`src/rtl/div_pkg.sv`:
```
// Shared types and defaults for the sequential signed/unsigned divider.
// DIV_OVERFLOW_EN (optional macro) adds the signed MIN / -1 overflow flag.
package div_pkg;

  localparam int DIV_WIDTH_DEFAULT = 32;

  typedef enum logic [1:0] {
    S_IDLE = 2'd0,
    S_CALC = 2'd1,
    S_FIX  = 2'd2,
    S_DONE = 2'd3
  } div_state_e;

endpackage

```
`src/rtl/seq_signed_divider_if.sv`:
```
// Request/result bundle for seq_signed_divider; overflow exists only with DIV_OVERFLOW_EN.
// master drives operands and start, slave (the divider) returns status and results.
interface seq_signed_divider_if
  import div_pkg::*;
#(
  parameter int WIDTH = DIV_WIDTH_DEFAULT
);
  logic             start;
  logic             signed_op;
  logic [WIDTH-1:0] dividend;
  logic [WIDTH-1:0] divisor;
  logic             busy;
  logic             done;
  logic [WIDTH-1:0] quotient;
  logic [WIDTH-1:0] remainder;
  logic             div_zero;
`ifdef DIV_OVERFLOW_EN
  logic             overflow;

  modport master (
    output start, signed_op, dividend, divisor,
    input  busy, done, quotient, remainder, div_zero, overflow
  );
  modport slave (
    input  start, signed_op, dividend, divisor,
    output busy, done, quotient, remainder, div_zero, overflow
  );
`else
  modport master (
    output start, signed_op, dividend, divisor,
    input  busy, done, quotient, remainder, div_zero
  );
  modport slave (
    input  start, signed_op, dividend, divisor,
    output busy, done, quotient, remainder, div_zero
  );
`endif
endinterface

```
`src/rtl/div_step.sv`:
```
// One combinational restoring-division iteration: shift in the next dividend bit,
// trial-subtract the divisor, keep the difference when it does not borrow.
module div_step #(
  parameter int WIDTH = 32
) (
  input  logic [WIDTH-1:0] rem_i,
  input  logic [WIDTH-1:0] dvs_i,
  input  logic             bit_i,
  output logic [WIDTH-1:0] rem_o,
  output logic             qbit_o
);
  logic [WIDTH:0] shifted;
  logic [WIDTH:0] diff;

  // rem_i < dvs_i always holds, so diff[WIDTH] is exactly the borrow
  always_comb begin
    shifted = {rem_i, bit_i};
    diff    = shifted - {1'b0, dvs_i};
    qbit_o  = ~diff[WIDTH];
    rem_o   = qbit_o ? diff[WIDTH-1:0] : shifted[WIDTH-1:0];
  end
endmodule

```
`src/rtl/seq_signed_divider.sv`:
```
// Sequential restoring divider, done WIDTH+2 cycles after accept (1 cycle on divide-by-zero).
// start is ignored while busy; DIV_OVERFLOW_EN adds the overflow flag for signed MIN / -1.
module seq_signed_divider
  import div_pkg::*;
#(
  parameter int WIDTH = DIV_WIDTH_DEFAULT
) (
  input logic                 clock,
  input logic                 reset_n,
  seq_signed_divider_if.slave bus
);
  localparam int CNT_W = $clog2(WIDTH);

  div_state_e       state_q;
  logic             busy_q;
  logic             done_q;
  logic [WIDTH-1:0] quo_q;
  logic [WIDTH-1:0] rem_q;
  logic [WIDTH-1:0] dvs_q;
  logic [CNT_W-1:0] cnt_q;
  logic             neg_quo_q;
  logic             neg_rem_q;
  logic             dz_q;
  logic [WIDTH-1:0] quotient_q;
  logic [WIDTH-1:0] remainder_q;
  logic             div_zero_q;
`ifdef DIV_OVERFLOW_EN
  logic             ovf_q;
  logic             overflow_q;
`endif

  logic             dvd_neg_d;
  logic             dvs_neg_d;
  logic [WIDTH-1:0] dvd_mag_d;
  logic [WIDTH-1:0] dvs_mag_d;
  logic [WIDTH-1:0] step_rem_d;
  logic             step_qbit_d;

  always_comb begin
    dvd_neg_d = bus.signed_op & bus.dividend[WIDTH-1];
    dvs_neg_d = bus.signed_op & bus.divisor[WIDTH-1];
    dvd_mag_d = dvd_neg_d ? -bus.dividend : bus.dividend;
    dvs_mag_d = dvs_neg_d ? -bus.divisor  : bus.divisor;
  end

  div_step #(.WIDTH(WIDTH)) u_step (
    .rem_i  (rem_q),
    .dvs_i  (dvs_q),
    .bit_i  (quo_q[WIDTH-1]),
    .rem_o  (step_rem_d),
    .qbit_o (step_qbit_d)
  );

  always_ff @(posedge clock or negedge reset_n) begin
    if (!reset_n) begin
      state_q     <= S_IDLE;
      busy_q      <= 1'b0;
      done_q      <= 1'b0;
      quo_q       <= '0;
      rem_q       <= '0;
      dvs_q       <= '0;
      cnt_q       <= '0;
      neg_quo_q   <= 1'b0;
      neg_rem_q   <= 1'b0;
      dz_q        <= 1'b0;
      quotient_q  <= '0;
      remainder_q <= '0;
      div_zero_q  <= 1'b0;
`ifdef DIV_OVERFLOW_EN
      ovf_q       <= 1'b0;
      overflow_q  <= 1'b0;
`endif
    end else begin
      done_q <= 1'b0;
      case (state_q)
        S_IDLE: begin
          // busy stays high through the done cycle, so a start there is dropped
          if (done_q) begin
            busy_q <= 1'b0;
          end else if (bus.start && !busy_q) begin
            busy_q    <= 1'b1;
            cnt_q     <= '0;
            dvs_q     <= dvs_mag_d;
            neg_quo_q <= dvd_neg_d ^ dvs_neg_d;
            neg_rem_q <= dvd_neg_d;
`ifdef DIV_OVERFLOW_EN
            ovf_q     <= bus.signed_op && (bus.dividend == {1'b1, {(WIDTH-1){1'b0}}})
                         && (bus.divisor == '1);
`endif
            if (bus.divisor == '0) begin
              quo_q   <= '1;
              rem_q   <= bus.dividend;
              dz_q    <= 1'b1;
              state_q <= S_DONE;
            end else begin
              quo_q   <= dvd_mag_d;
              rem_q   <= '0;
              dz_q    <= 1'b0;
              state_q <= S_CALC;
            end
          end
        end
        S_CALC: begin
          quo_q <= {quo_q[WIDTH-2:0], step_qbit_d};
          rem_q <= step_rem_d;
          cnt_q <= cnt_q + CNT_W'(1);
          if (cnt_q == CNT_W'(WIDTH - 1)) begin
            state_q <= S_FIX;
          end
        end
        S_FIX: begin
          if (neg_quo_q) quo_q <= -quo_q;
          if (neg_rem_q) rem_q <= -rem_q;
          state_q <= S_DONE;
        end
        S_DONE: begin
          done_q      <= 1'b1;
          quotient_q  <= quo_q;
          remainder_q <= rem_q;
          div_zero_q  <= dz_q;
`ifdef DIV_OVERFLOW_EN
          overflow_q  <= ovf_q;
`endif
          state_q     <= S_IDLE;
        end
        default: state_q <= S_IDLE;
      endcase
    end
  end

  assign bus.busy      = busy_q;
  assign bus.done      = done_q;
  assign bus.quotient  = quotient_q;
  assign bus.remainder = remainder_q;
  assign bus.div_zero  = div_zero_q;
`ifdef DIV_OVERFLOW_EN
  assign bus.overflow  = overflow_q;
`endif

endmodule
```
`src/flat_wrapper.sv`:
```
// flat-port wrapper written by rule: the top's interface ports become plain ports
module seq_signed_divider_flat import div_pkg::*;
#(
  parameter int WIDTH = DIV_WIDTH_DEFAULT
)
  (clock, reset_n, bus_start, bus_signed_op, bus_dividend, bus_divisor, bus_busy, bus_done, bus_quotient, bus_remainder, bus_div_zero);
  seq_signed_divider_if #(.WIDTH(WIDTH)) bus_i ();
  input logic clock;
  input logic reset_n;
  input wire logic [$bits(bus_i.start)-1:0] bus_start;
  input wire logic [$bits(bus_i.signed_op)-1:0] bus_signed_op;
  input wire logic [$bits(bus_i.dividend)-1:0] bus_dividend;
  input wire logic [$bits(bus_i.divisor)-1:0] bus_divisor;
  output wire logic [$bits(bus_i.busy)-1:0] bus_busy;
  output wire logic [$bits(bus_i.done)-1:0] bus_done;
  output wire logic [$bits(bus_i.quotient)-1:0] bus_quotient;
  output wire logic [$bits(bus_i.remainder)-1:0] bus_remainder;
  output wire logic [$bits(bus_i.div_zero)-1:0] bus_div_zero;
  assign bus_i.start = bus_start;
  assign bus_i.signed_op = bus_signed_op;
  assign bus_i.dividend = bus_dividend;
  assign bus_i.divisor = bus_divisor;
  assign bus_busy = bus_i.busy;
  assign bus_done = bus_i.done;
  assign bus_quotient = bus_i.quotient;
  assign bus_remainder = bus_i.remainder;
  assign bus_div_zero = bus_i.div_zero;
  seq_signed_divider #(.WIDTH(WIDTH)) u_core (.clock(clock), .reset_n(reset_n), .bus(bus_i));
endmodule
```
`config.mk`:
```
export PLATFORM = asap7
export DESIGN_NAME = seq_signed_divider_flat
export DESIGN_NICKNAME = d
export VERILOG_FILES = /design/src/rtl/div_pkg.sv /design/src/rtl/seq_signed_divider_if.sv /design/src/rtl/div_step.sv /design/src/rtl/seq_signed_divider.sv /design/src/flat_wrapper.sv
export SDC_FILE = /design/constraint.sdc
export NUM_CORES = 1
export LEC_CHECK = 0
export BUFFER_PORTS_ARGS = -buffer_cell BUFx3_ASAP7_75t_R
export CAP_MARGIN = 20
export CELL_PAD_IN_SITES_DETAIL_PLACEMENT = 0
export CELL_PAD_IN_SITES_GLOBAL_PLACEMENT = 2
export CORE_ASPECT_RATIO = 1.25
export CORE_MARGIN = 1.2
export CORE_UTILIZATION = 42
export CORNER = BC
export CTS_BUF_LIST = BUFx4_ASAP7_75t_R BUFx8_ASAP7_75t_R
export DETAILED_ROUTE_END_ITERATION = 7
export PLACE_DENSITY_LB_ADDON = 0.3
export SYNTH_ARGS = -nofsm -noshare
export SYNTH_HDL_FRONTEND = slang
export SYNTH_SLANG_ARGS = --single-unit
```
`constraint.sdc`:
```
# times in ps, capacitances in fF
create_clock -name clock -period 450 [get_ports clock]
set_clock_uncertainty 10 [all_clocks]
set_input_delay 90 -clock clock [delete_from_list [all_inputs] [get_ports clock]]
set_output_delay 90 -clock clock [all_outputs]
set_load 2 [all_outputs]
```
==> results of run 1 <==
## power groups by stage
stage / sequential [mW] / clock, mW / combinational (mW)
finish: 1.47 / 0.441 / 4.06
global route: 1.50 / 0.466 / 4.22
CTS: 1.47 / 0.448 / 4.05
detailed placement: 1.49 / 0 / 4.05
global placement: 1.49 / 0 / 4.02
floorplan: 1.25 / 0 / 3.76
## layer usage
layer / GRT usage, % / wire length [microns] / vias up / share of wire, %
M1: - / - / 5640 / -
M2: 23.0 / 1970 / 8579 / 40
M3: 19.7 / 2400 / 655 / 49
M4: 1.87 / 325 / 89 / 6.7
M5: 3.16 / 176 / 2 / 3.6
M6: 0 / 0 / 0 / 0
M7: 0 / 0 / - / 0
## cells in the mapped netlist, types with 11 or more instances
cell / count
DFFASRHQNx1_ASAP7_75t_R: 173
OA21x2_ASAP7_75t_R: 165
INVx1_ASAP7_75t_R: 147
NAND2x1_ASAP7_75t_R: 135
XNOR2x2_ASAP7_75t_R: 132
BUFx2_ASAP7_75t_R: 121
AND2x2_ASAP7_75t_R: 105
AO21x1_ASAP7_75t_R: 84
AND3x1_ASAP7_75t_R: 58
AOI21x1_ASAP7_75t_R: 36
OR3x1_ASAP7_75t_R: 36
AO221x1_ASAP7_75t_R: 32
OA211x2_ASAP7_75t_R: 30
XOR2x2_ASAP7_75t_R: 30
AND4x1_ASAP7_75t_R: 29
AOI22x1_ASAP7_75t_R: 29
OAI21x1_ASAP7_75t_R: 25
OR2x2_ASAP7_75t_R: 24
AO32x1_ASAP7_75t_R: 20
OA22x2_ASAP7_75t_R: 19
AO22x1_ASAP7_75t_R: 15
OA222x2_ASAP7_75t_R: 15
OR4x1_ASAP7_75t_R: 15
MAJx2_ASAP7_75t_R: 14
AND5x1_ASAP7_75t_R: 11
## worst register-to-register path, stage delays in order, from the launching register on
cell	delay, ps
DFFASRHQNx1_ASAP7_75t_R	50
INVx1_ASAP7_75t_R	18
NAND2x1_ASAP7_75t_R	11
FAx1_ASAP7_75t_R	23
INVx1_ASAP7_75t_R	12
MAJx2_ASAP7_75t_R	22
MAJx2_ASAP7_75t_R	22
AO21x1_ASAP7_75t_R	23
AO21x1_ASAP7_75t_R	27
AO221x1_ASAP7_75t_R	30
XOR2x2_ASAP7_75t_R	58
OR3x1_ASAP7_75t_R	38
AND3x1_ASAP7_75t_R	17
OA22x2_ASAP7_75t_R	16
## state kept, by name, indices dropped and copies added (netlist names)
register / cells
u_core.bus.quotient: 32
u_core.bus.remainder: 32
u_core.dvs_q: 32
u_core.quo_q: 32
u_core.rem_q: 32
u_core.cnt_q: 5
u_core.state_q: 2
u_core.bus.busy: 1
u_core.bus.div_zero: 1
u_core.bus.done: 1
u_core.dz_q: 1
u_core.neg_quo_q: 1
u_core.neg_rem_q: 1
## layout make-up
type	instances	area share, %
multi-input combinational	1093	54.3
sequential	173	28.9
timing repair buffer	163	6.40
tie	173	3.33
inverter	147	2.83
tap	180	2.31
clock buffer	19	1.46
clock inverter	13	0.481
## how the worst max path moves through the flow
stage / from / to / slack, ps / cells after the start
finish: u_core.dvs_q[0]$_DFFE_PN0P_ / u_core.rem_q[0]$_DFFE_PN0P_ / 58 / 13
CTS: u_core.dvs_q[0]$_DFFE_PN0P_ / u_core.rem_q[0]$_DFFE_PN0P_ / 59 / 13
detailed placement: bus_divisor[0] / u_core.quo_q[31]$_DFFE_PN0P_ / 14 / 10
global placement: bus_divisor[3] / u_core.quo_q[31]$_DFFE_PN0P_ / 14 / 10
floorplan: bus_dividend[3] / u_core.quo_q[31]$_DFFE_PN0P_ / 57 / 10
global route: u_core.dvs_q[0]$_DFFE_PN0P_ / u_core.rem_q[0]$_DFFE_PN0P_ / 45 / 13
## stage by stage
step / std cells / instance area, sq um
floorplan: 1709 / 212
global placement: 1928 / 223
detailed placement: 1929 / 223
CTS: 1961 / 227
global route: 1961 / 227
finish: 1961 / 227
## cells by family after synthesis
group                    after synthesis
adder cells (fa/ha/maj)               15
AND/OR/NAND/NOR                      432
buffers and inverters                270
AO/OA/AOI/OAI                        484
flip-flops                           173
XOR/XNOR                             162
other                                  1
## placed cells by master, fill, tap and decap left out, types with 30 or more instances in the layout
master	Yosys	routed
OA211x2_ASAP7_75t_R	30	30
TIEHIx1_ASAP7_75t_R	1	173
AND2x2_ASAP7_75t_R	105	105
AOI21x1_ASAP7_75t_R	36	36
NAND2x1_ASAP7_75t_R	135	135
BUFx3_ASAP7_75t_R	2	158
XOR2x2_ASAP7_75t_R	30	30
AND3x1_ASAP7_75t_R	58	58
AO21x1_ASAP7_75t_R	84	84
OA21x2_ASAP7_75t_R	165	165
XNOR2x2_ASAP7_75t_R	132	132
DFFASRHQNx1_ASAP7_75t_R	173	173
AO221x1_ASAP7_75t_R	32	32
OR3x1_ASAP7_75t_R	36	36
INVx1_ASAP7_75t_R	147	147
==> flow_results.xml, run 1 <==
<?xml version="1.0" encoding="UTF-8"?>
<metrics>
  <group name="run">
    <metric name="max_capacitance_violation_count" unit="">0</metric>
  </group>
  <group name="floorplanning">
    <metric name="floorplan.initialDensity" unit="%">42.8</metric>
    <metric name="die_extent_in_x" unit="microns">22.1</metric>
    <metric name="die_h" unit="microns">27.1</metric>
    <metric name="core_area" unit="sq um">478</metric>
    <metric name="io-pin-count" unit="">135</metric>
    <metric name="die_area" unit="sq um">599</metric>
    <metric name="rows" unit="">90</metric>
  </group>
  <group name="sta">
    <metric name="finalWorstSetupSlack" unit="ps">57.7</metric>
    <metric name="setup_tns" unit="ps">0</metric>
    <metric name="fmax" unit="MHz">2550</metric>
    <metric name="worst-slew-pin-transition" unit="ps">155</metric>
    <metric name="period_share" unit="%">87.2</metric>
    <metric name="post-route-min-period" unit="ps">392</metric>
    <metric name="setup_repair_after_global_routing_missed_its_margin" unit="">no</metric>
    <metric name="maxSlewHeadroom" unit="%">51.7</metric>
    <metric name="hold-worst-slack" unit="ps">35.7</metric>
    <metric name="maxSlewViolCount" unit="">0</metric>
    <metric name="final-setup-viol-count" unit="">0</metric>
    <metric name="final_hold_viol_count" unit="">0</metric>
  </group>
  <group name="synthesis">
    <metric name="post_synth_xor_area_fraction" unit="%">12.7</metric>
    <metric name="dominantRegCellSynth" unit="">DFFASRHQNx1_ASAP7_75t_R</metric>
    <metric name="post_synth_and_or_nand_nor_area_fraction" unit="%">19.1</metric>
    <metric name="synth_top_cells_by_area" unit="">DFFASRHQNx1_ASAP7_75t_R, XNOR2x2_ASAP7_75t_R, OA21x2_ASAP7_75t_R</metric>
    <metric name="top_area_cell_type_share_of_the_netlist_area" unit="%">32.1</metric>
    <metric name="avgSynthCellArea" unit="sq um">0.133</metric>
    <metric name="synth-compound-area-share" unit="%">27.5</metric>
    <metric name="ys_types" unit="">36</metric>
    <metric name="ys_async_sr_fraction" unit="%">100</metric>
    <metric name="dominant_combinational_cell_family_by_area_after_synthesis" unit="">compound AO/OA/AOI/OAI gates</metric>
    <metric name="yosys_warnings" unit="">1</metric>
    <metric name="yosys.area_share.adder" unit="%">0.999</metric>
    <metric name="synth_seq_area_share" unit="%">32.1</metric>
    <metric name="synth_top_cell_by_area" unit="">DFFASRHQNx1_ASAP7_75t_R</metric>
    <metric name="syn-cell-area" unit="sq um">204</metric>
    <metric name="postSynthRegisterBits" unit="">173</metric>
    <metric name="synthesized_instance_count" unit="">1537</metric>
  </group>
  <group name="layout">
    <metric name="antenna-diode-count" unit="">0</metric>
    <metric name="finalCoreUtilization" unit="%">47.6</metric>
    <metric name="area_taken_by_multi_input_logic_gates" unit="sq um">123</metric>
    <metric name="final_net_count" unit="">1837</metric>
    <metric name="regArea" unit="sq um">65.6</metric>
    <metric name="post_route_cells_drive_above_1_share" unit="%">41.3</metric>
    <metric name="nFillCells" unit="">2615</metric>
    <metric name="area_growth" unit="%">11.2</metric>
  </group>
  <group name="grt">
    <metric name="grt-ovfl-total" unit="">0</metric>
    <metric name="vias_in_the_first_global_route" unit="">13400</metric>
    <metric name="gr-usage-all-layers" unit="%">9.76</metric>
    <metric name="grt_first_pass_wirelength" unit="microns">7370</metric>
    <metric name="pin_count_of_the_biggest_net_entering_global_routing" unit="">55</metric>
  </group>
  <group name="setup_path">
    <metric name="r2r-end" unit="">u_core.rem_q[0]$_DFFE_PN0P_</metric>
    <metric name="worstRegToRegCells" unit="">13</metric>
    <metric name="crit_chain" unit="">INVx1 &gt; NAND2x1 &gt; FAx1 &gt; INVx1 &gt; MAJx2 &gt; MAJx2 &gt; AO21x1 &gt; AO21x1 &gt; AO221x1 &gt; XOR2x2 &gt; OR3x1 &gt; AND3x1 &gt; OA22x2</metric>
    <metric name="setup.worst_path.end_class" unit="">register</metric>
    <metric name="crit_fanout" unit="">28</metric>
    <metric name="crit_arrival" unit="ps">418</metric>
    <metric name="crit_type" unit="">reg -&gt; reg</metric>
    <metric name="critical_path.slowest_cell" unit="">XOR2x2_ASAP7_75t_R</metric>
    <metric name="cp_num_buf_inv" unit="">2</metric>
    <metric name="timing.critical_path.from_type" unit="">register</metric>
    <metric name="critPathTopFamily" unit="">compound AO/OA/AOI/OAI gates</metric>
    <metric name="crit_required" unit="ps">476</metric>
    <metric name="critical_path.reg2reg.startpoint" unit="">u_core.dvs_q[0]$_DFFE_PN0P_</metric>
    <metric name="cp_slowest_stage_delay" unit="ps">57</metric>
    <metric name="timing.reg2reg.setup_slack" unit="ps">58</metric>
  </group>
  <group name="power_and_ir_drop">
    <metric name="max-vdd-ir-drop" unit="mV">6.17</metric>
    <metric name="internal-power" unit="mW">3.47</metric>
    <metric name="p_leak" unit="nW">130</metric>
    <metric name="pwr-share-seq" unit="%">24.7</metric>
    <metric name="sw_frac_of_total" unit="%">41.9</metric>
    <metric name="p_clk_share" unit="%">7.4</metric>
    <metric name="fin_total_pwr" unit="mW">5.97</metric>
    <metric name="pwr_density_cell" unit="mW/mm^2">26300</metric>
    <metric name="netSwitchingPower" unit="mW">2.50</metric>
    <metric name="combPwrFrac" unit="%">67.9</metric>
  </group>
  <group name="clock_network">
    <metric name="cts.root.buffer_cell" unit="">BUFx8_ASAP7_75t_R</metric>
    <metric name="cts_tree" unit="">built</metric>
    <metric name="cts.repair_timing.setup_buffer_count" unit="">0</metric>
    <metric name="insertion_delay" unit="ps">52</metric>
    <metric name="clk_pin_slew_worst_paths" unit="ps">14</metric>
    <metric name="h-tree-depth" unit="">4</metric>
    <metric name="cts_inserted_buffers" unit="">17</metric>
    <metric name="clock_sinks" unit="">173</metric>
    <metric name="post_cts_resize_count" unit="">0</metric>
    <metric name="cts_max_path_buffers" unit="">2</metric>
    <metric name="postCtsHoldBufs" unit="">0</metric>
  </group>
  <group name="placement">
    <metric name="post-place-ws" unit="ps">13.7</metric>
    <metric name="routabilityCongestion" unit="">0.581</metric>
    <metric name="port_buffers" unit="">134</metric>
    <metric name="estimated_wirelength_of_the_detail_placed_design" unit="microns">3740</metric>
  </group>
  <group name="detailed_routing">
    <metric name="vias_per_cell" unit="">7.63</metric>
    <metric name="drt_first_pass_iters" unit="">4</metric>
    <metric name="total_via_count_in_the_routed_design" unit="">15000</metric>
    <metric name="drc" unit="">0</metric>
    <metric name="drt_iter0_drc" unit="">346</metric>
    <metric name="ant_nets" unit="">0</metric>
    <metric name="detail_route.wl_per_cell" unit="microns">2.48</metric>
    <metric name="wirelength" unit="microns">4870</metric>
  </group>
  <group name="outcome">
    <metric name="status" unit="">finished clean</metric>
  </group>
  <group name="worst_hold_path">
    <metric name="hp-class" unit="">in -&gt; async</metric>
  </group>
</metrics>
Power figures use the tool's default switching activity.
==> inputs of run 2 (changes only) <==
--- a/config.mk
+++ b/config.mk
@@ -8,10 +8,10 @@
 export BUFFER_PORTS_ARGS = -buffer_cell BUFx3_ASAP7_75t_R
 export CAP_MARGIN = 20
 export CELL_PAD_IN_SITES_DETAIL_PLACEMENT = 0
-export CELL_PAD_IN_SITES_GLOBAL_PLACEMENT = 2
+export CELL_PAD_IN_SITES_GLOBAL_PLACEMENT = 1
 export CORE_ASPECT_RATIO = 1.25
 export CORE_MARGIN = 1.2
-export CORE_UTILIZATION = 42
+export CORE_UTILIZATION = 50
 export CORNER = BC
 export CTS_BUF_LIST = BUFx4_ASAP7_75t_R BUFx8_ASAP7_75t_R
 export DETAILED_ROUTE_END_ITERATION = 7
==> flow_results.xml, run 2 (synthesis results as in run 1) <==
<?xml version="1.0" encoding="UTF-8"?>
<metrics>
  <group name="clock_network">
    <metric name="h-tree-depth" unit="">4</metric>
    <metric name="clock_sinks" unit="">173</metric>
    <metric name="cts_tree" unit="">built</metric>
    <metric name="postCtsHoldBufs" unit="">0</metric>
    <metric name="insertion_delay" unit="ps">51</metric>
    <metric name="cts_max_path_buffers" unit="">2</metric>
    <metric name="cts_inserted_buffers" unit="">17</metric>
    <metric name="post_cts_resize_count" unit="">0</metric>
    <metric name="cts.repair_timing.setup_buffer_count" unit="">0</metric>
    <metric name="clk_pin_slew_worst_paths" unit="ps">17</metric>
    <metric name="cts.root.buffer_cell" unit="">BUFx8_ASAP7_75t_R</metric>
  </group>
  <group name="placement">
    <metric name="port_buffers" unit="">134</metric>
    <metric name="routabilityCongestion" unit="">0.610</metric>
    <metric name="estimated_wirelength_of_the_detail_placed_design" unit="microns">3530</metric>
    <metric name="detailed_place.area" unit="sq um">223</metric>
  </group>
  <group name="layout">
    <metric name="most-common-layout-cells" unit="">DFFASRHQNx1_ASAP7_75t_R, TIEHIx1_ASAP7_75t_R, OA21x2_ASAP7_75t_R, BUFx3_ASAP7_75t_R, INVx1_ASAP7_75t_R</metric>
    <metric name="area_growth" unit="%">11.4</metric>
    <metric name="post_route_cells_drive_above_1_share" unit="%">41.3</metric>
    <metric name="antenna-diode-count" unit="">0</metric>
    <metric name="finish.instance_area" unit="sq um">228</metric>
    <metric name="finalCoreUtilization" unit="%">56.3</metric>
    <metric name="final_net_count" unit="">1837</metric>
  </group>
  <group name="sta">
    <metric name="post-route-min-period" unit="ps">384</metric>
    <metric name="period_share" unit="%">85.4</metric>
    <metric name="setup_repair_after_global_routing_missed_its_margin" unit="">no</metric>
    <metric name="setup_tns" unit="ps">0</metric>
    <metric name="maxSlewViolCount" unit="">0</metric>
    <metric name="maxSlewHeadroom" unit="%">47.2</metric>
    <metric name="worst-slew-pin-transition" unit="ps">169</metric>
    <metric name="fmax" unit="MHz">2600</metric>
    <metric name="final-setup-viol-count" unit="">0</metric>
    <metric name="final_hold_viol_count" unit="">0</metric>
  </group>
  <group name="setup_path">
    <metric name="crit_fanout" unit="">16</metric>
    <metric name="crit_required" unit="ps">474</metric>
    <metric name="r2r-end" unit="">u_core.rem_q[10]$_DFFE_PN0P_</metric>
    <metric name="setup.worst_path.end_class" unit="">register</metric>
    <metric name="crit_chain" unit="">BUFx3 &gt; OR5x1 &gt; OR4x1 &gt; OR4x1 &gt; OR3x1 &gt; NOR2x1 &gt; NOR2x1 &gt; OA211x2 &gt; AO21x1 &gt; AOI22x1</metric>
    <metric name="timing.reg2reg.setup_slack" unit="ps">66</metric>
    <metric name="crit_arrival" unit="ps">408</metric>
    <metric name="timing.critical_path.from_type" unit="">input port</metric>
    <metric name="critical_path.reg2reg.startpoint" unit="">u_core.dvs_q[0]$_DFFE_PN0P_</metric>
    <metric name="crit_type" unit="">in -&gt; reg</metric>
    <metric name="cp_slowest_stage_delay" unit="ps">52</metric>
    <metric name="critical_path.slowest_cell" unit="">OA211x2_ASAP7_75t_R</metric>
    <metric name="worstRegToRegCells" unit="">13</metric>
  </group>
  <group name="power_and_ir_drop">
    <metric name="sw_frac_of_total" unit="%">41.6</metric>
    <metric name="p_clk_share" unit="%">7.5</metric>
    <metric name="pwr_density_cell" unit="mW/mm^2">26300</metric>
    <metric name="combPwrFrac" unit="%">67.7</metric>
    <metric name="p_leak" unit="nW">130</metric>
    <metric name="netSwitchingPower" unit="mW">2.49</metric>
    <metric name="internal-power" unit="mW">3.50</metric>
    <metric name="max-vdd-ir-drop" unit="mV">6.57</metric>
    <metric name="pwr-share-seq" unit="%">24.8</metric>
  </group>
  <group name="run">
    <metric name="max_capacitance_violation_count" unit="">0</metric>
  </group>
  <group name="worst_hold_path">
    <metric name="timing.hold.worst_path_depth" unit="">1</metric>
    <metric name="timing.hold.worst.start" unit="">u_core.dvs_q[31]$_DFFE_PN0P_</metric>
    <metric name="hp-class" unit="">reg -&gt; reg</metric>
    <metric name="whs_endpoint" unit="">u_core.dvs_q[31]$_DFFE_PN0P_</metric>
  </group>
  <group name="grt">
    <metric name="pin_count_of_the_biggest_net_entering_global_routing" unit="">109</metric>
    <metric name="grt-ovfl-total" unit="">0</metric>
    <metric name="gr-usage-all-layers" unit="%">10.8</metric>
    <metric name="vias_in_the_first_global_route" unit="">13300</metric>
    <metric name="grt_first_pass_wirelength" unit="microns">7030</metric>
  </group>
  <group name="floorplanning">
    <metric name="die_extent_in_x" unit="microns">20.5</metric>
    <metric name="floorplan.initialDensity" unit="%">50.6</metric>
    <metric name="io-pin-count" unit="">135</metric>
    <metric name="die_h" unit="microns">25.0</metric>
    <metric name="core_area" unit="sq um">404</metric>
    <metric name="rows" unit="">83</metric>
    <metric name="die_area" unit="sq um">512</metric>
  </group>
  <group name="detailed_routing">
    <metric name="ant_nets" unit="">0</metric>
    <metric name="total_via_count_in_the_routed_design" unit="">15100</metric>
    <metric name="drc" unit="">0</metric>
    <metric name="wirelength" unit="microns">4590</metric>
    <metric name="drt_iter0_drc" unit="">378</metric>
    <metric name="drt_first_pass_iters" unit="">4</metric>
    <metric name="vias_per_cell" unit="">7.75</metric>
    <metric name="m4_wl" unit="microns">431</metric>
    <metric name="wl_m2" unit="microns">1680</metric>
    <metric name="detail_route.wl_per_cell" unit="microns">2.36</metric>
    <metric name="wl_m3" unit="microns">2320</metric>
  </group>
  <group name="outcome">
    <metric name="status" unit="">finished clean</metric>
  </group>
</metrics>
## run 2: cell types whose count changed in the layout (fill, tap and decap cells not counted), sizes merged
cell	delta
CKINVDC	+1
INV	-3
BUF	+2
## run 2: cell type report
type                            instances  area [sq um]
Fill cell                            2228           177
Multi-Input combinational cell       1093           123
Sequential cell                       173          65.6
Timing Repair Buffer                  163          15.0
Tie cell                              173          7.57
Inverter                              147          6.43
Tap cell                              166          4.84
Clock buffer                           21          3.60
Clock inverter                         11          1.22
## run 2: how the worst max path moves through the flow
stage / start / end / slack, ps / depth (start not counted)
after floorplan: bus_dividend[3] / u_core.quo_q[31]$_DFFE_PN0P_ / 57 / 10
after global placement: bus_divisor[3] / u_core.quo_q[31]$_DFFE_PN0P_ / 19 / 10
after detailed placement: bus_divisor[3] / u_core.quo_q[31]$_DFFE_PN0P_ / 16 / 10
after CTS: u_core.dvs_q[0]$_DFFE_PN0P_ / u_core.quo_q[0]$_DFFE_PN0P_ / 68 / 13
after global routing: u_core.dvs_q[0]$_DFFE_PN0P_ / u_core.quo_q[0]$_DFFE_PN0P_ / 55 / 13
final: bus_divisor[0] / u_core.quo_q[31]$_DFFE_PN0P_ / 66 / 10
## run 2: metrics by stage
step	power (mW)	cells	hold WS, ps	setup WS (ps)
after floorplan	5.00	1709	32.7	56.6
after global placement	5.49	1914	36.0	19.3
after detailed placement	5.53	1915	36.4	15.6
after CTS	5.98	1947	36.3	67.6
after global routing	6.19	1947	36.2	55.0
final	5.99	1947	36.2	65.6
## run 2: worst max-delay path, delay by kind of cell
kind	cells	cell delay (ps)
simple gates	6	217
buf+inv	1	14
compound gates	3	81
## run 2: routing by layer
metal	up-vias	share of wire, %	GRT usage (%)
M5	2	3.2	2.95
M2	8454	37	24.3
M3	878	51	22.9
M7	-	0	0
M1	5640	-	-
M4	107	9.4	2.16
M6	2	0	0
## run 2: power groups by stage
stage               clock network, mW  registers (mW)  logic, mW
finish                          0.451            1.48       4.05
global route                    0.473            1.51       4.21
CTS                             0.456            1.48       4.04
detailed placement                  0            1.49       4.04
global placement                    0            1.49       4.00
floorplan                           0            1.25       3.76
==> inputs of run 3 (changes only) <==
--- a/config.mk
+++ b/config.mk
@@ -5,7 +5,6 @@
 export SDC_FILE = /design/constraint.sdc
 export NUM_CORES = 1
 export LEC_CHECK = 0
-export BUFFER_PORTS_ARGS = -buffer_cell BUFx3_ASAP7_75t_R
 export CAP_MARGIN = 20
 export CELL_PAD_IN_SITES_DETAIL_PLACEMENT = 0
 export CELL_PAD_IN_SITES_GLOBAL_PLACEMENT = 1
@@ -13,8 +12,9 @@
 export CORE_MARGIN = 1.2
 export CORE_UTILIZATION = 50
 export CORNER = BC
-export CTS_BUF_LIST = BUFx4_ASAP7_75t_R BUFx8_ASAP7_75t_R
+export CTS_BUF_LIST = BUFx8_ASAP7_75t_R
 export DETAILED_ROUTE_END_ITERATION = 7
+export DONT_BUFFER_PORTS = 1
 export PLACE_DENSITY_LB_ADDON = 0.3
 export SYNTH_ARGS = -nofsm -noshare
 export SYNTH_HDL_FRONTEND = slang
==> flow_results.xml, run 3 (synthesis results as in run 1) <==
<?xml version="1.0" encoding="UTF-8"?>
<metrics>
  <group name="layout">
    <metric name="final_net_count" unit="">1698</metric>
    <metric name="finalCoreUtilization" unit="%">53.2</metric>
    <metric name="nFillCells" unit="">2174</metric>
    <metric name="finish.instance_area" unit="sq um">215</metric>
    <metric name="most-common-layout-cells" unit="">DFFASRHQNx1_ASAP7_75t_R, TIEHIx1_ASAP7_75t_R, OA21x2_ASAP7_75t_R, INVx1_ASAP7_75t_R, NAND2x1_ASAP7_75t_R</metric>
    <metric name="area_growth" unit="%">5.26</metric>
    <metric name="post_route_cells_drive_above_1_share" unit="%">36.2</metric>
    <metric name="regArea" unit="sq um">65.6</metric>
    <metric name="antenna-diode-count" unit="">0</metric>
    <metric name="area_taken_by_multi_input_logic_gates" unit="sq um">123</metric>
  </group>
  <group name="grt">
    <metric name="grt-ovfl-total" unit="">0</metric>
    <metric name="globalRoutem3Util" unit="%">22.0</metric>
    <metric name="vias_in_the_first_global_route" unit="">12600</metric>
    <metric name="gr-usage-all-layers" unit="%">10.7</metric>
    <metric name="grt.m2_usage" unit="%">24.7</metric>
    <metric name="global_route.usage.m4" unit="%">2.64</metric>
    <metric name="pin_count_of_the_biggest_net_entering_global_routing" unit="">174</metric>
    <metric name="grt_first_pass_wirelength" unit="microns">6920</metric>
    <metric name="grt_most_used_layer" unit="">M2</metric>
  </group>
  <group name="floorplanning">
    <metric name="die_extent_in_x" unit="microns">20.5</metric>
    <metric name="floorplan.initialDensity" unit="%">50.6</metric>
    <metric name="die_h" unit="microns">25.0</metric>
    <metric name="core_area" unit="sq um">404</metric>
    <metric name="die_area" unit="sq um">512</metric>
    <metric name="rows" unit="">83</metric>
    <metric name="io-pin-count" unit="">135</metric>
  </group>
  <group name="clock_network">
    <metric name="cts_max_path_buffers" unit="">2</metric>
    <metric name="clock_sinks" unit="">173</metric>
    <metric name="postCtsHoldBufs" unit="">0</metric>
    <metric name="cts_tree" unit="">built</metric>
    <metric name="h-tree-depth" unit="">4</metric>
    <metric name="cts_inserted_buffers" unit="">17</metric>
    <metric name="post_cts_resize_count" unit="">0</metric>
    <metric name="cts.repair_timing.setup_buffer_count" unit="">0</metric>
    <metric name="clk_pin_slew_worst_paths" unit="ps">17</metric>
    <metric name="cts.root.buffer_cell" unit="">BUFx8_ASAP7_75t_R</metric>
    <metric name="insertion_delay" unit="ps">52</metric>
  </group>
  <group name="setup_path">
    <metric name="cp_num_buf_inv" unit="">2</metric>
    <metric name="timing.reg2reg.setup_slack" unit="ps">58</metric>
    <metric name="critical_path.reg2reg.startpoint" unit="">u_core.dvs_q[0]$_DFFE_PN0P_</metric>
    <metric name="critical_path.slowest_cell" unit="">XOR2x2_ASAP7_75t_R</metric>
    <metric name="crit_chain" unit="">INVx1 &gt; NAND2x1 &gt; FAx1 &gt; INVx1 &gt; MAJx2 &gt; MAJx2 &gt; AO21x1 &gt; AO21x1 &gt; AO221x1 &gt; XOR2x2 &gt; OR3x1 &gt; AND3x1 &gt; OA22x2</metric>
    <metric name="cp_slowest_stage_delay" unit="ps">57</metric>
    <metric name="setup.worst_path.end_class" unit="">register</metric>
    <metric name="crit_required" unit="ps">476</metric>
    <metric name="worstRegToRegCells" unit="">13</metric>
    <metric name="timing.critical_path.from_type" unit="">register</metric>
    <metric name="crit_fanout" unit="">28</metric>
    <metric name="crit_arrival" unit="ps">418</metric>
    <metric name="crit_type" unit="">reg -&gt; reg</metric>
    <metric name="critPathTopFamily" unit="">compound AO/OA/AOI/OAI gates</metric>
    <metric name="cp.depth" unit="">13</metric>
    <metric name="r2r-end" unit="">u_core.rem_q[0]$_DFFE_PN0P_</metric>
  </group>
  <group name="detailed_routing">
    <metric name="m4_wl" unit="microns">459</metric>
    <metric name="detail_route.wl_per_cell" unit="microns">2.55</metric>
    <metric name="drt_first_pass_iters" unit="">4</metric>
    <metric name="vias_per_cell" unit="">8.05</metric>
    <metric name="wirelength" unit="microns">4600</metric>
    <metric name="wl_m3" unit="microns">2290</metric>
    <metric name="drc" unit="">0</metric>
    <metric name="wl_m2" unit="microns">1700</metric>
    <metric name="ant_nets" unit="">0</metric>
    <metric name="total_via_count_in_the_routed_design" unit="">14600</metric>
    <metric name="drt_iter0_drc" unit="">339</metric>
  </group>
  <group name="placement">
    <metric name="detailed_place.area" unit="sq um">210</metric>
    <metric name="routabilityCongestion" unit="">0.601</metric>
    <metric name="estimated_wirelength_of_the_detail_placed_design" unit="microns">3440</metric>
    <metric name="port_buffers" unit="">0</metric>
  </group>
  <group name="sta">
    <metric name="setup_repair_after_global_routing_missed_its_margin" unit="">no</metric>
    <metric name="final-setup-viol-count" unit="">0</metric>
    <metric name="worst-slew-pin-transition" unit="ps">173</metric>
    <metric name="post-route-min-period" unit="ps">392</metric>
    <metric name="fmax" unit="MHz">2550</metric>
    <metric name="maxSlewViolCount" unit="">0</metric>
    <metric name="final_hold_viol_count" unit="">0</metric>
    <metric name="maxSlewHeadroom" unit="%">46.0</metric>
    <metric name="period_share" unit="%">87.2</metric>
    <metric name="setup_tns" unit="ps">0</metric>
  </group>
  <group name="power_and_ir_drop">
    <metric name="p_leak" unit="nW">120</metric>
    <metric name="max-vdd-ir-drop" unit="mV">6.31</metric>
    <metric name="combPwrFrac" unit="%">66.7</metric>
    <metric name="internal-power" unit="mW">3.31</metric>
    <metric name="pwr_density_cell" unit="mW/mm^2">26700</metric>
    <metric name="netSwitchingPower" unit="mW">2.44</metric>
    <metric name="pwr-share-seq" unit="%">25.7</metric>
    <metric name="sw_frac_of_total" unit="%">42.5</metric>
    <metric name="p_clk_share" unit="%">7.7</metric>
  </group>
  <group name="run">
    <metric name="max_capacitance_violation_count" unit="">0</metric>
  </group>
  <group name="worst_hold_path">
    <metric name="hp-class" unit="">in -&gt; async</metric>
  </group>
  <group name="outcome">
    <metric name="status" unit="">finished clean</metric>
  </group>
</metrics>
run 3: changes by cell type in the layout (fill, tap and decap cells not counted):
| cell | before | now |
|---|---|---|
| CKINVDCx5p33_ASAP7_75t_R | 1 | 0 |
| BUFx3_ASAP7_75t_R | 157 | 20 |
| BUFx6f_ASAP7_75t_R | 4 | 2 |
| INVx3_ASAP7_75t_R | 1 | 4 |
| INVx1_ASAP7_75t_R | 147 | 149 |
| BUFx8_ASAP7_75t_R | 20 | 19 |
| INVx4_ASAP7_75t_R | 6 | 2 |
| CKINVDCx6p67_ASAP7_75t_R | 0 | 1 |
| BUFx4_ASAP7_75t_R | 1 | 0 |
| INVx5_ASAP7_75t_R | 3 | 4 |
run 3: power groups by stage:
stage	registers, mW	logic, mW	clock network (mW)
2_1_floorplan	1.25	3.76	0
3_3_place_gp	1.49	3.77	0
3_5_place_dp	1.49	3.81	0
4_1_cts	1.48	3.82	0.445
5_1_grt	1.50	3.99	0.463
6_report	1.48	3.84	0.442
run 3: worst max-delay path by stage:
stage	from	to	slack, ps
finish	u_core.dvs_q[0]$_DFFE_PN0P_	u_core.rem_q[0]$_DFFE_PN0P_	58
global route	u_core.dvs_q[0]$_DFFE_PN0P_	u_core.rem_q[0]$_DFFE_PN0P_	45
CTS	u_core.dvs_q[0]$_DFFE_PN0P_	u_core.rem_q[0]$_DFFE_PN0P_	60
detailed placement	bus_dividend[3]	u_core.quo_q[31]$_DFFE_PN0P_	37
global placement	bus_dividend[3]	u_core.quo_q[31]$_DFFE_PN0P_	39
floorplan	bus_dividend[3]	u_core.quo_q[31]$_DFFE_PN0P_	57
run 3: area by class of cell:
cell class / count / area share, %
Tap cell: 166 / 2.25
Timing Repair Buffer: 24 / 1.25
Clock inverter: 13 / 0.610
Inverter: 147 / 2.99
Tie cell: 173 / 3.52
Sequential cell: 173 / 30.5
Clock buffer: 19 / 1.55
Multi-Input combinational cell: 1093 / 57.4
run 3: worst register-to-register path, stage delays in order, from the launching register on:
cell                     delay, ps
DFFASRHQNx1_ASAP7_75t_R         51
INVx1_ASAP7_75t_R               18
NAND2x1_ASAP7_75t_R             11
FAx1_ASAP7_75t_R                24
INVx1_ASAP7_75t_R               12
MAJx2_ASAP7_75t_R               22
MAJx2_ASAP7_75t_R               22
AO21x1_ASAP7_75t_R              22
AO21x1_ASAP7_75t_R              27
AO221x1_ASAP7_75t_R             30
XOR2x2_ASAP7_75t_R              57
OR3x1_ASAP7_75t_R               37
AND3x1_ASAP7_75t_R              17
OA22x2_ASAP7_75t_R              16
run 3: metal layers:
metal	part of all wire (%)	vias up
M7	0	-
M6	0	2
M5	3.5	2
M4	10	112
M3	50	832
M2	37	8248
M1	-	5362
run 3: per-stage QoR:
| step | power (mW) | worst slack [ps] | hold WS (ps) | cells |
|---|---|---|---|---|
| finish | 5.76 | 57.8 | 9.59 | 1808 |
| global route | 5.95 | 45.5 | 5.89 | 1808 |
| CTS | 5.74 | 59.8 | 16.9 | 1807 |
| detailed placement | 5.30 | 36.9 | 36.5 | 1775 |
| global placement | 5.26 | 39.4 | 36.4 | 1774 |
| floorplan | 5.00 | 56.6 | 32.7 | 1709 |
